==> src/rtl/note_seq_pkg.sv <==
// rtl/note_seq_pkg.sv - shared types and constants for the note sequencer
package note_seq_pkg;

    typedef enum logic [1:0] {
        IDLE = 2'd0,
        LOAD = 2'd1,
        PLAY = 2'd2,
        GAP  = 2'd3
    } state_t;

    localparam logic [7:0] MAX_NOTE = 8'd36;

    typedef struct packed {
        logic [7:0] note;
        logic [7:0] dur;
    } entry_t;

    // Codes above the tone generator's range become rests.
    function automatic logic [7:0] clamp_note(input logic [7:0] code);
        return (code > MAX_NOTE) ? 8'd0 : code;
    endfunction

endpackage

==> src/rtl/note_sequencer_if.sv <==
// rtl/note_sequencer_if.sv - CPU port-write bus
interface note_sequencer_if;
    logic [7:0] port_id;
    logic [7:0] out_port;
    logic       io_strb;

    modport master (output port_id, output out_port, output io_strb);
    modport slave  (input  port_id, input  out_port, input  io_strb);
endinterface

==> src/rtl/sync_fifo.sv <==
// rtl/sync_fifo.sv - first-word-fall-through FIFO with flush and push-through-when-full
module sync_fifo #(
    parameter int WIDTH = 16,
    parameter int DEPTH = 16
) (
    input  logic             clk,
    input  logic             rst,
    input  logic             push_i,
    input  logic [WIDTH-1:0] wdata_i,
    input  logic             pop_i,
    input  logic             flush_i,
    output logic [WIDTH-1:0] rdata_o,
    output logic             full_o,
    output logic             empty_o
);
    localparam int AW = $clog2(DEPTH);
    localparam logic [AW:0] FULL_CNT = (AW+1)'(DEPTH);

    logic [WIDTH-1:0] mem_q [DEPTH];
    logic [AW-1:0]    wr_ptr_q, rd_ptr_q;
    logic [AW:0]      count_q;
    logic             do_push, do_pop;

    assign empty_o = (count_q == '0);
    assign full_o  = (count_q == FULL_CNT);
    assign rdata_o = mem_q[rd_ptr_q];

    // A pop frees a slot in the same cycle, so a push into a full FIFO still lands.
    assign do_pop  = pop_i && !empty_o;
    assign do_push = push_i && (!full_o || do_pop);

    always_ff @(posedge clk) begin
        if (rst || flush_i) begin
            wr_ptr_q <= '0;
            rd_ptr_q <= '0;
            count_q  <= '0;
        end else begin
            if (do_push) wr_ptr_q <= wr_ptr_q + AW'(1);
            if (do_pop)  rd_ptr_q <= rd_ptr_q + AW'(1);
            count_q <= count_q + (AW+1)'(do_push) - (AW+1)'(do_pop);
        end
    end

    always_ff @(posedge clk) begin
        if (do_push && !flush_i) mem_q[wr_ptr_q] <= wdata_i;
    end

endmodule

==> src/rtl/note_sequencer.sv <==
// rtl/note_sequencer.sv - port-mapped melody player driving a tone generator note code
module note_sequencer
    import note_seq_pkg::*;
#(
    parameter int         CLK_HZ    = 100_000_000,
    parameter int         TICK_HZ   = 1000,
    parameter int         DEPTH     = 16,
    parameter int         GAP_TICKS = 10,
    parameter logic [7:0] PORT_NOTE = 8'h40,
    parameter logic [7:0] PORT_DUR  = 8'h41,
    parameter logic [7:0] PORT_CTRL = 8'h42
) (
    input  logic                clk,
    input  logic                rst,
    note_sequencer_if.slave     bus,
    output logic [7:0]          note_out,
    output logic [7:0]          status,
    output logic                busy
);
    localparam int            CYC_PER_TICK = CLK_HZ / TICK_HZ;
    localparam int            TW           = $clog2(CYC_PER_TICK);
    localparam logic [TW-1:0] CYC_LAST     = TW'(CYC_PER_TICK - 1);
    localparam logic [7:0]    GAP8         = 8'(GAP_TICKS);

    state_t        state_q, state_d;
    logic [TW-1:0] cyc_q, cyc_d;
    logic [7:0]    tick_q, tick_d;
    logic [7:0]    note_q, note_d;
    logic [7:0]    dur_q, dur_d;
    logic [7:0]    staged_q;
    logic          enable_q, overflow_q;

    logic   wr_note, wr_dur, wr_ctrl, push, flush, pop, fetch;
    logic   fifo_full, fifo_empty;
    logic   cyc_last, seg_done;
    logic [7:0] tick_target;
    entry_t head, push_entry;

    assign wr_note = bus.io_strb && (bus.port_id == PORT_NOTE);
    assign wr_dur  = bus.io_strb && (bus.port_id == PORT_DUR);
    assign wr_ctrl = bus.io_strb && (bus.port_id == PORT_CTRL);
    assign push    = wr_dur && (bus.out_port != 8'd0);
    assign flush   = wr_ctrl && bus.out_port[2];
    assign push_entry = '{note: staged_q, dur: bus.out_port};

    sync_fifo #(.WIDTH(16), .DEPTH(DEPTH)) u_fifo (
        .clk     (clk),
        .rst     (rst),
        .push_i  (push),
        .wdata_i (push_entry),
        .pop_i   (pop),
        .flush_i (flush),
        .rdata_o (head),
        .full_o  (fifo_full),
        .empty_o (fifo_empty)
    );

    always_ff @(posedge clk) begin
        if (rst) begin
            staged_q   <= 8'd0;
            enable_q   <= 1'b0;
            overflow_q <= 1'b0;
        end else begin
            if (wr_note) staged_q <= clamp_note(bus.out_port);
            if (wr_ctrl) enable_q <= bus.out_port[0];
            if (wr_ctrl && bus.out_port[1])      overflow_q <= 1'b0;
            else if (push && fifo_full && !pop)  overflow_q <= 1'b1;
        end
    end

    // One cycle/tick counter pair times both the note and the trailing gap.
    assign tick_target = (state_q == PLAY) ? dur_q : GAP8;
    assign cyc_last    = (cyc_q == CYC_LAST);
    assign seg_done    = cyc_last && (tick_q == tick_target);

    always_comb begin
        state_d = state_q;
        cyc_d   = cyc_q;
        tick_d  = tick_q;
        note_d  = note_q;
        dur_d   = dur_q;
        pop     = 1'b0;
        fetch   = 1'b0;
        unique case (state_q)
            IDLE: fetch = 1'b1;
            LOAD: begin
                cyc_d   = '0;
                tick_d  = 8'd1;
                state_d = PLAY;
            end
            PLAY, GAP: begin
                if (seg_done) begin
                    if (state_q == PLAY && GAP_TICKS > 0) begin
                        state_d = GAP;
                        cyc_d   = '0;
                        tick_d  = 8'd1;
                    end else begin
                        fetch = 1'b1;
                    end
                end else if (cyc_last) begin
                    cyc_d  = '0;
                    tick_d = tick_q + 8'd1;
                end else begin
                    cyc_d = cyc_q + TW'(1);
                end
            end
        endcase
        if (fetch) begin
            if (enable_q && !fifo_empty) begin
                pop     = 1'b1;
                note_d  = head.note;
                dur_d   = head.dur;
                state_d = LOAD;
            end else begin
                state_d = IDLE;
            end
        end
        if (flush) begin
            pop     = 1'b0;
            note_d  = note_q;
            dur_d   = dur_q;
            state_d = IDLE;
        end
    end

    always_ff @(posedge clk) begin
        if (rst) begin
            state_q <= IDLE;
            cyc_q   <= '0;
            tick_q  <= 8'd0;
            note_q  <= 8'd0;
            dur_q   <= 8'd0;
        end else begin
            state_q <= state_d;
            cyc_q   <= cyc_d;
            tick_q  <= tick_d;
            note_q  <= note_d;
            dur_q   <= dur_d;
        end
    end

    assign busy     = (state_q != IDLE);
    assign note_out = (state_q == PLAY) ? note_q : 8'd0;
    assign status   = {overflow_q, fifo_full, fifo_empty, busy, enable_q, 3'b000};

endmodule

==> src/flat_wrapper.sv <==
// flat-port wrapper written by rule: the top's interface ports become plain ports
module note_sequencer_flat import note_seq_pkg::*;
#(
    parameter int         CLK_HZ    = 100_000_000,
    parameter int         TICK_HZ   = 1000,
    parameter int         DEPTH     = 16,
    parameter int         GAP_TICKS = 10,
    parameter logic [7:0] PORT_NOTE = 8'h40,
    parameter logic [7:0] PORT_DUR  = 8'h41,
    parameter logic [7:0] PORT_CTRL = 8'h42
)
  (clk, rst, note_out, status, busy, bus_port_id, bus_out_port, bus_io_strb);
  note_sequencer_if bus_i ();
  input  logic clk;
  input  logic rst;
  output logic [7:0] note_out;
  output logic [7:0] status;
  output logic busy;
  input wire logic [$bits(bus_i.port_id)-1:0] bus_port_id;
  input wire logic [$bits(bus_i.out_port)-1:0] bus_out_port;
  input wire logic [$bits(bus_i.io_strb)-1:0] bus_io_strb;
  assign bus_i.port_id = bus_port_id;
  assign bus_i.out_port = bus_out_port;
  assign bus_i.io_strb = bus_io_strb;
  note_sequencer #(.CLK_HZ(CLK_HZ), .TICK_HZ(TICK_HZ), .DEPTH(DEPTH), .GAP_TICKS(GAP_TICKS), .PORT_NOTE(PORT_NOTE), .PORT_DUR(PORT_DUR), .PORT_CTRL(PORT_CTRL)) u_core (.clk(clk), .rst(rst), .bus(bus_i), .note_out(note_out), .status(status), .busy(busy));
endmodule
==> config.mk <==
export PLATFORM = ihp-sg13g2
export DESIGN_NAME = note_sequencer_flat
export DESIGN_NICKNAME = d
export VERILOG_FILES = /design/src/rtl/note_seq_pkg.sv /design/src/rtl/note_sequencer_if.sv /design/src/rtl/sync_fifo.sv /design/src/rtl/note_sequencer.sv /design/src/flat_wrapper.sv
export SDC_FILE = /design/constraint.sdc
export NUM_CORES = 1
export LEC_CHECK = 0
export BUFFER_PORTS_ARGS = -buffer_cell sg13g2_buf_4
export CAP_MARGIN = 15
export CORE_MARGIN = 20
export CORE_UTILIZATION = 55
export DETAILED_ROUTE_END_ITERATION = 8
export PLACE_DENSITY = 0.75
export SYNTH_ARGS = -nofsm -noshare
export SYNTH_HDL_FRONTEND = slang
export SYNTH_HIERARCHICAL = 1
export SYNTH_SLANG_ARGS = --single-unit
export TNS_END_PERCENT = 50
==> constraint.sdc <==
create_clock -name clk -period 2.5 [get_ports clk]
set_input_delay 0.5 -clock clk [delete_from_list [all_inputs] [get_ports clk]]
set_output_delay 0.5 -clock clk [all_outputs]
set_load 0.02 [all_outputs]
==> impl_metrics.ini, run 1 <==
[drt]
drc_errors = 0
routed_via_density = 5.997
postRouteAntennaNets = 0
dr.pass1.iters = 5
via_count = 9625
drt_iter0_markers = 433
drt-total-wl_um = 48250
wl_per_cell_um = 30.06

[clock_tree]
cts_made_buffers = 50
htree_levels = 3
clockBufferDepth = 3
cts_tree = done
cts_hold_buf = 0
clk_pin_slew_ps = 30
clock_sinks = 324
cts.root.buffer_cell = buf_8
clock_latency_ps = 320

[grt]
first_global_vias = 10172
grt_remaining_overflow = 0
grt_pass1_wl_um = 73430
grt.total_usage = 0.08614
grt_max_degree = 17
grt_antenna_before_repair = 0

[final_layout]
syn_to_final_growth_pct = 15.47
fillerInstances = 2329
antenna_cells = 0
fin_nets = 1618
drive_gt1_frac = 0.09346
utilization = 0.6434
final_cell_mix = dfrbpq_1 (324), tiehi (324), mux2_1 (263)

[floorplan]
tap_cells = 0
dieArea_mm2 = 0.07269
core_mm2 = 0.05204
ioPinCount = 36
rows = 60
start_util = 0.5573
die_w_um = 269.6
die_h_um = 269.6

[placed_design]
place.gp.congestion = 0.4690
port_buffers = 32
dpl_worst_slack_ps = -35.17
dp_hpwl_um = 35870

[worst_setup_path]
crit_path_end_kind = register
cp-start-kind = register
cp_max_fo = 7
crit_top_cell = buf_1
slowest_stage = or4_2
worst-path-buf-inv = 4
max_stage_delay_ps = 340
worstPathArrival_ps = 2550
worstPathRequired_ps = 2700
worstSetupPathType = register to register
crit_chain = or4_2 > nor2_1 > nor2b_1 > o21ai_1 > nor3_2 > a21oi_2 > inv_1 > or3_1 > buf_1 > nand4_1 > buf_4 > buf_1 > mux2_1
path_delay_family = simple AND/OR/NAND/NOR gates

[yosys]
avgSynthCellArea_um2 = 24.57
yosysWarnings = 5
yosysTopAreaCell = dfrbpq_1
synth_top_area_share = 0.5474
yosysSeqAreaShare = 0.5474
yosysUniqueCellTypes = 45
syn_inst = 1180
ys_seq_elements = 324
synth-main-ff-cell = dfrbpq_1
syn-cell-area_mm2 = 0.02900
ys_top_cells_by_area = dfrbpq_1 (55%), mux2_1 (16%), mux4_1 (8.4%), buf_16 (2.2%), buf_8 (1.8%)

[sta]
fin_skew_ps = 8.174
setup_slack_ps = 153.1
layout_min_cycle_time_ps = 2347
drv_fanout = 0
final_max_slew_viol_count = 0
worst_slew_margin_rel = 0.8268
post-route-period-util = 0.9387
setup_viol_count_final = 0
tightest_slew_ps = 434.4
fmax_ghz = 0.4261
tns_ps = 0
hold_violations = 0

[worst_hold_path]
hold_class = register to register

[power_and_ir_drop]
power_leakage_nw = 1392
p_per_area_mw_per_mm2 = 351.2
power_mw = 11.76
ir_drop_mv = 8.037

[status]
status = complete, no violations

[flow_run]
cap_viol_max_count = 0
routing by layer:
| metal | vias to the layer above | routed length [µm] | GRT usage |
|---|---|---|---|
| Metal4 | 4 | 923 | 0.0002375 |
| Metal3 | 162 | 21140 | 0.1399 |
| Metal5 | - | 7 | 0 |
| Metal2 | 4360 | 26180 | 0.2119 |
| Metal1 | 5099 | - | - |
stage by stage:
| step | instance area, µm² | instances | hold slack (ps) |
|---|---|---|---|
| 2_1_floorplan | 31360 | 1506 | 270.9 |
| 3_3_place_gp | 31060 | 1546 | 305.3 |
| 3_5_place_dp | 31060 | 1546 | 308.8 |
| 4_1_cts | 33460 | 1604 | 314.5 |
| 5_1_grt | 33480 | 1605 | 318.5 |
| 6_report | 33480 | 1605 | 312.6 |
worst reg2reg max path, stage by stage, from the launching register on:
cell and delay, ps:
dfrbpq_1 240, or4_2 340, nor2_1 170, nor2b_1 120, o21ai_1 100, nor3_2 80
a21oi_2 120, inv_1 100, or3_1 240, buf_1 150, nand4_1 70, buf_4 110
buf_1 190, mux2_1 210
synthesized netlist by cell type (all sizes together) (8+ instances only):
library cell / n
dfrbpq: 324
mux2: 276
buf: 119
mux4: 64
and2: 41
nor2: 40
nand2: 36
a22oi: 35
nand3: 33
a21oi: 31
o21ai: 27
inv: 25
nand4: 15
nor2b: 15
nand2b: 12
nor3: 11
a21o: 10
xnor2: 9
or3: 8
xor2: 8
registers in the layout, summed over array words and instances, names as in the netlist, named ones only:
| name | flops |
|---|---|
| u_core/cyc_q | 17 |
| u_core/dur_q | 8 |
| u_core/enable_q | 1 |
| u_core/note_q | 8 |
| u_core/overflow_q | 1 |
| u_core/staged_q | 6 |
| u_core/state_q | 2 |
| u_core/tick_q | 8 |
| u_core/u_fifo/count_q | 5 |
| u_core/u_fifo/mem_q | 256 |
| u_core/u_fifo/rd_ptr_q | 4 |
| u_core/u_fifo/wr_ptr_q | 4 |
path summary, 6_finish.rpt:
kind / from / endpoint / slack [ps] / cells past startpoint
min: u_core/overflow_q / u_core/overflow_q / 310 / 2
min reg2reg: u_core/overflow_q / u_core/overflow_q / 310 / 2
max: u_core/u_fifo/count_q[2] / u_core/u_fifo/mem_q[1][10] / 150 / 13
max reg2reg: u_core/u_fifo/count_q[2] / u_core/u_fifo/mem_q[1][10] / 150 / 13
cell families after synthesis:
| group | Yosys count | share of synthesized area |
|---|---|---|
| xor gates and xnor gates | 17 | 0.008510 |
| buffers and inverters | 144 | 0.06827 |
| muxes | 340 | 0.2576 |
| DFF | 324 | 0.5474 |
| AOI/OAI and AO/OA | 106 | 0.03731 |
| other | 3 | 0.0007509 |
| and+or+nand+nor | 246 | 0.08016 |
cell type report:
cell class	count	area [µm²]	share of cell area
Tie cell	329	2388	0.07131
Sequential cell	324	15870	0.4740
Clock buffer	57	2390	0.07137
Timing Repair Buffer	160	1560	0.04660
Clock inverter	1	10.89	0.0003251
Multi-Input combinational cell	709	11130	0.3323
Inverter	25	136.1	0.004064
timing repair:
action,4_1_cts,5_1_grt
endpoints found under the setup margin,0,40
resized for setup,0,4
setup buffers,0,1
hold endpoints to repair,0,0
power breakdown:
| group | internal (mW) | switching [mW] | total (mW) |
|---|---|---|---|
| combinational | 0.0340 | 0.118 | 0.152 |
| clock | 3.04 | 1.53 | 4.57 |
| sequential | 7.03 | 0.00263 | 7.03 |
Note: power is estimated with default switching activity, not from simulation.
==> run 2, diff against run 1 <==
- BUFFER_PORTS_ARGS: -buffer_cell sg13g2_buf_4 -> not set
- DONT_BUFFER_PORTS: not set -> 1
==> impl_metrics.ini, run 2 (same netlist as run 1, synthesis figures left out) <==
[status]
status = complete, no violations

[sta]
worst_slew_margin_rel = 0.8549
fmax_ghz = 0.4291
drv_fanout = 0
rsz0062_at_grt = no
fin_skew_ps = 7.796
setup_viol_count_final = 0
final_max_slew_viol_count = 0
hold_violations = 0
post-route-period-util = 0.9321
layout_min_cycle_time_ps = 2330
tightest_slew_ps = 363.9
tns_ps = 0
hold_ws_ps = 237.3

[clock_tree]
cts.root.buffer_cell = buf_8
htree_levels = 3
clock_latency_ps = 320
cts_made_buffers = 50
clockBufferDepth = 3
cts_tree = done
post-cts-setup-buffer-count = 0
clock_sinks = 324
clk_pin_slew_ps = 30

[final_layout]
final_cell_mix = dfrbpq_1 (324), tiehi (324), mux2_1 (263)
top_register = u_core/u_fifo/mem_q
fillerInstances = 2369
layoutNonFillerInstCount = 1557
antenna_cells = 0
syn_to_final_growth_pct = 13.35
drive_gt1_frac = 0.07322
largest_registers = u_core/u_fifo/mem_q: 256 flops, u_core/cyc_q: 17 flops
fin_nets = 1570
regArea_mm2 = 0.01587
largest_reg_flops = 256
multiInputGateArea_mm2 = 0.01113

[placed_design]
port_buffers = 0
dp_cells = 1499
place.gp.congestion = 0.4684
dp_hpwl_um = 34280

[floorplan]
dieArea_mm2 = 0.07269
ioPinCount = 36
start_util = 0.5573
rows = 60
tap_cells = 0
die_w_um = 269.6
core_mm2 = 0.05204
die_h_um = 269.6

[grt]
grt_antenna_before_repair = 0
first_global_vias = 9991
grt_remaining_overflow = 0
grt_max_degree = 22
grt_pass1_wl_um = 72400
grt.total_usage = 0.08508

[worst_setup_path]
cp-startpoint = u_core/cyc_q[0]
worstPathArrival_ps = 2520
ff2ff_setup_slack_ps = 170
cp_max_fo = 8
cp-start-kind = register
reg2reg_to = u_core/u_fifo/mem_q[9][0]
crit_path_end_kind = register
worstPathRequired_ps = 2690
rr_worst_depth = 11
r2r-start = u_core/cyc_q[0]
endpoint = u_core/u_fifo/mem_q[9][0]
worstSetupPathType = register to register

[drt]
drc_errors = 0
postRouteAntennaNets = 0
dr.pass1.iters = 4
via_count = 9522
routed_via_density = 6.116
wl_per_cell_um = 30.36
drt-total-wl_um = 47270
drt_iter0_markers = 457

[power_and_ir_drop]
power_leakage_nw = 1419
p_per_area_mw_per_mm2 = 356.1
ir_drop_mv = 6.102

[worst_hold_path]
hold_class = primary input to register
min_path_cells = 1

[flow_run]
cap_viol_max_count = 0
run 2: changes by cell type in the layout (fill, tap and decap cells not counted):
cell / previous run / this run
buf_4: 36 / 7
buf_2: 22 / 18
buf_8: 15 / 12
buf_1: 96 / 84
run 2: cell type report:
class | count | area share
multi-input cells | 709 | 0.3385
inverters | 25 | 0.004140
clock inverters | 1 | 0.0003312
flip-flops and latches | 324 | 0.4829
tie cells | 329 | 0.07265
clock buffers | 57 | 0.07270
repair buffers | 112 | 0.02876
run 2: metrics by stage:
step	power (mW)	util	cell area, µm²	setup slack [ps]
after global placement	7.184	0.5855	30470	173.5
after floorplan	7.190	-	31360	305.4
after detailed placement	7.184	0.5855	30470	121.8
after global routing	11.93	0.6316	32870	22.04
after CTS	11.73	0.6316	32870	166.4
final	11.70	0.6316	32870	169.7
run 2: report_power, final:
part | switching [mW] | internal (mW)
registers | 0.00273 | 7.03
clock network | 1.53 | 3.04
logic | 0.0850 | 0.0169
total | 1.61 | 10.1
run 2: timing repair:
item / CTS / global route
endpoints found under the setup margin: 0 / 11
gates resized for setup: 0 / 1
endpoints found under the hold margin: 0 / 0
hold buffers: 0 / 0
run 2: how the worst min path moves through the flow:
| stage | from | to | slack (ps) |
|---|---|---|---|
| final | rst | u_core/cyc_q[0] | 240 |
| after global routing | rst | u_core/cyc_q[0] | 200 |
| after CTS | rst | u_core/cyc_q[0] | 210 |
| after detailed placement | u_core/u_fifo/mem_q[2][5] | u_core/u_fifo/mem_q[2][5] | 310 |
| after global placement | u_core/u_fifo/rd_ptr_q[3] | u_core/u_fifo/rd_ptr_q[3] | 310 |
| after floorplan | u_core/staged_q[3] | u_core/staged_q[3] | 270 |
run 2: per-layer routing:
| metal | track usage | vias up | part of all wire | wire length [µm] |
|---|---|---|---|---|
| Metal5 | 0 | - | 0 | 0 |
| Metal4 | 0.001722 | 0 | 0.027 | 1280 |
| Metal3 | 0.1356 | 160 | 0.44 | 20670 |
| Metal2 | 0.2110 | 4371 | 0.54 | 25320 |
| Metal1 | - | 4991 | - | - |
run 2: critical path, cell delays in order (launching register included):
cell and delay (ps):
dfrbpq_1 230, and4_1 210, and2_2 160, nand3_1 190, nor3_2 150, a21oi_2 90, inv_1 150, or3_1 220
buf_1 190, nand4_1 230, buf_2 210, mux2_1 170
==> run 3, diff against run 2 <==
==> constraint.sdc (replaced) <==
create_clock -name clk -period 2.3 [get_ports clk]
set_input_delay 0.345 -clock clk [delete_from_list [all_inputs] [get_ports clk]]
set_output_delay 0.345 -clock clk [all_outputs]
set_load 0.02 [all_outputs]
==> impl_metrics.ini, run 3 (same netlist as run 1, synthesis figures left out) <==
[drt]
dr.pass1.iters = 5
dr_wl_metal4_um = 1172
postRouteAntennaNets = 0
via_count = 9609
dr_wl_metal3_um = 20740
drc_errors = 0
drt-total-wl_um = 47720
routed_via_density = 6.164
wl_per_cell_um = 30.61
drt_iter0_markers = 397
wl_metal2_um = 25810

[final_layout]
utilization = 0.6324
largest_registers = u_core/u_fifo/mem_q: 256 flops, u_core/cyc_q: 17 flops
layoutNonFillerInstCount = 1559
fin_area_mm2 = 0.03291
syn_to_final_growth_pct = 13.49
fillerInstances = 2374
largest_reg_flops = 256
fin_nets = 1572
antenna_cells = 0
drive_gt1_frac = 0.07954
final_cell_mix = dfrbpq_1 (324), tiehi (324), mux2_1 (263)
top_register = u_core/u_fifo/mem_q

[floorplan]
dieArea_mm2 = 0.07269
start_util = 0.5573
die_w_um = 269.6
die_h_um = 269.6
tap_cells = 0
core_mm2 = 0.05204
rows = 60
ioPinCount = 36

[grt]
grt_antenna_before_repair = 0
first_global_vias = 10121
grt_max_degree = 22
grt_remaining_overflow = 0
grt.total_usage = 0.08603
grt_pass1_wl_um = 73350

[clock_tree]
clockBufferDepth = 3
cts_hold_buf = 0
htree_levels = 3
cts.root.buffer_cell = buf_8
clk_pin_slew_ps = 30
cts_made_buffers = 50
cts_tree = done
clock_latency_ps = 320
clock_sinks = 324

[placed_design]
dp_cells = 1497
dpl_worst_slack_ps = 85.43
dp_hpwl_um = 34710
place.gp.congestion = 0.4671
port_buffers = 0
placed_area_mm2 = 0.03047

[sta]
post-route-period-util = 0.9301
setup_slack_ps = 160.8
hold_violations = 0
tightest_slew_ps = 551.6
fin_skew_ps = 7.844
drv_fanout = 0
fmax_ghz = 0.4675
hold_ws_ps = 81.78
setup_viol_count_final = 0
final_max_slew_viol_count = 0
worst_slew_margin_rel = 0.7800
layout_min_cycle_time_ps = 2139

[power_and_ir_drop]
p_per_area_mw_per_mm2 = 386.5
ir_drop_mv = 19.93
power_leakage_nw = 1411

[worst_setup_path]
cp_max_fo = 7
crit_path_end_kind = register
reg2reg_to = u_core/u_fifo/mem_q[15][2]
cp-start-kind = register
ff2ff_setup_slack_ps = 160
worstSetupPathType = register to register
worstPathArrival_ps = 2340
r2r-start = u_core/u_fifo/count_q[2]
cp-startpoint = u_core/u_fifo/count_q[2]
rr_worst_depth = 12
worstPathRequired_ps = 2500

[worst_hold_path]
hold_class = primary input to register
min_path_cells = 1
min-delay-start = rst
min_to = u_core/cyc_q[16]

[status]
status = complete, no violations

[flow_run]
cap_viol_max_count = 0
==> run 3: cell count changes in the layout (fill, tap and decap cells not counted) <==
cell / before / now
buf_1: 84 / 76
buf_2: 18 / 28
buf_4: 7 / 6
buf_8: 12 / 13
==> run 3: worst max-delay path, cell delays in order (launching register included) <==
cell	delay, ps
dfrbpq_1	230
or4_2	320
nor2_1	100
nor2b_1	80
o21ai_1	90
nor3_2	90
a21oi_2	80
inv_1	50
buf_1	130
nor3_2	210
or4_1	210
buf_1	210
mux2_1	200
==> run 3: routing by layer <==
metal   track usage  share of wire
Metal3       0.1355           0.43
Metal5            0       0.000021
Metal2       0.2161           0.54
Metal4     0.001069          0.025
==> run 3: power by group <==
| part | switching (mW) | internal (mW) | total (mW) |
|---|---|---|---|
| sequential | 0.00285 | 7.64 | 7.65 |
| combinational | 0.0941 | 0.0184 | 0.113 |
| clock | 1.66 | 3.30 | 4.96 |
| total | 1.75 | 11.0 | 12.7 |
==> run 3: layout make-up <==
| type | count | area [µm²] | share of cell area |
|---|---|---|---|
| clock buffers | 57 | 2390 | 0.07261 |
| clock inverters | 1 | 10.89 | 0.0003308 |
| inverters | 25 | 136.1 | 0.004135 |
| multi-input cells | 709 | 11130 | 0.3381 |
| flip-flops and latches | 324 | 15870 | 0.4823 |
| tie cells | 329 | 2388 | 0.07255 |
| repair buffers | 114 | 987.0 | 0.02999 |
==> run 3: worst max-delay path by stage <==
stage / slack, ps / endpoint
2_1_floorplan: 200 / u_core/u_fifo/mem_q[11][10]
3_3_place_gp: 130 / u_core/u_fifo/mem_q[9][10]
6_report: 160 / u_core/u_fifo/mem_q[15][2]
3_5_place_dp: 90 / u_core/u_fifo/mem_q[9][12]
4_1_cts: 70 / u_core/u_fifo/mem_q[9][10]
5_1_grt: -3 / u_core/u_fifo/mem_q[9][4]
==> run 3: stage by stage <==
| stage | TNS (ps) | total power [mW] |
|---|---|---|
| after global routing | -3.342 | 12.96 |
| after CTS | 0 | 12.74 |
| after global placement | 0 | 7.809 |
| after detailed placement | 0 | 7.810 |
| final | 0 | 12.72 |
| after floorplan | 0 | 7.816 |
==> run 3: repair_timing <==
item	CTS	global route
setup buffers	0	4
gates resized for setup	0	7
endpoints found under the hold margin	0	0
setup endpoints to repair	0	104
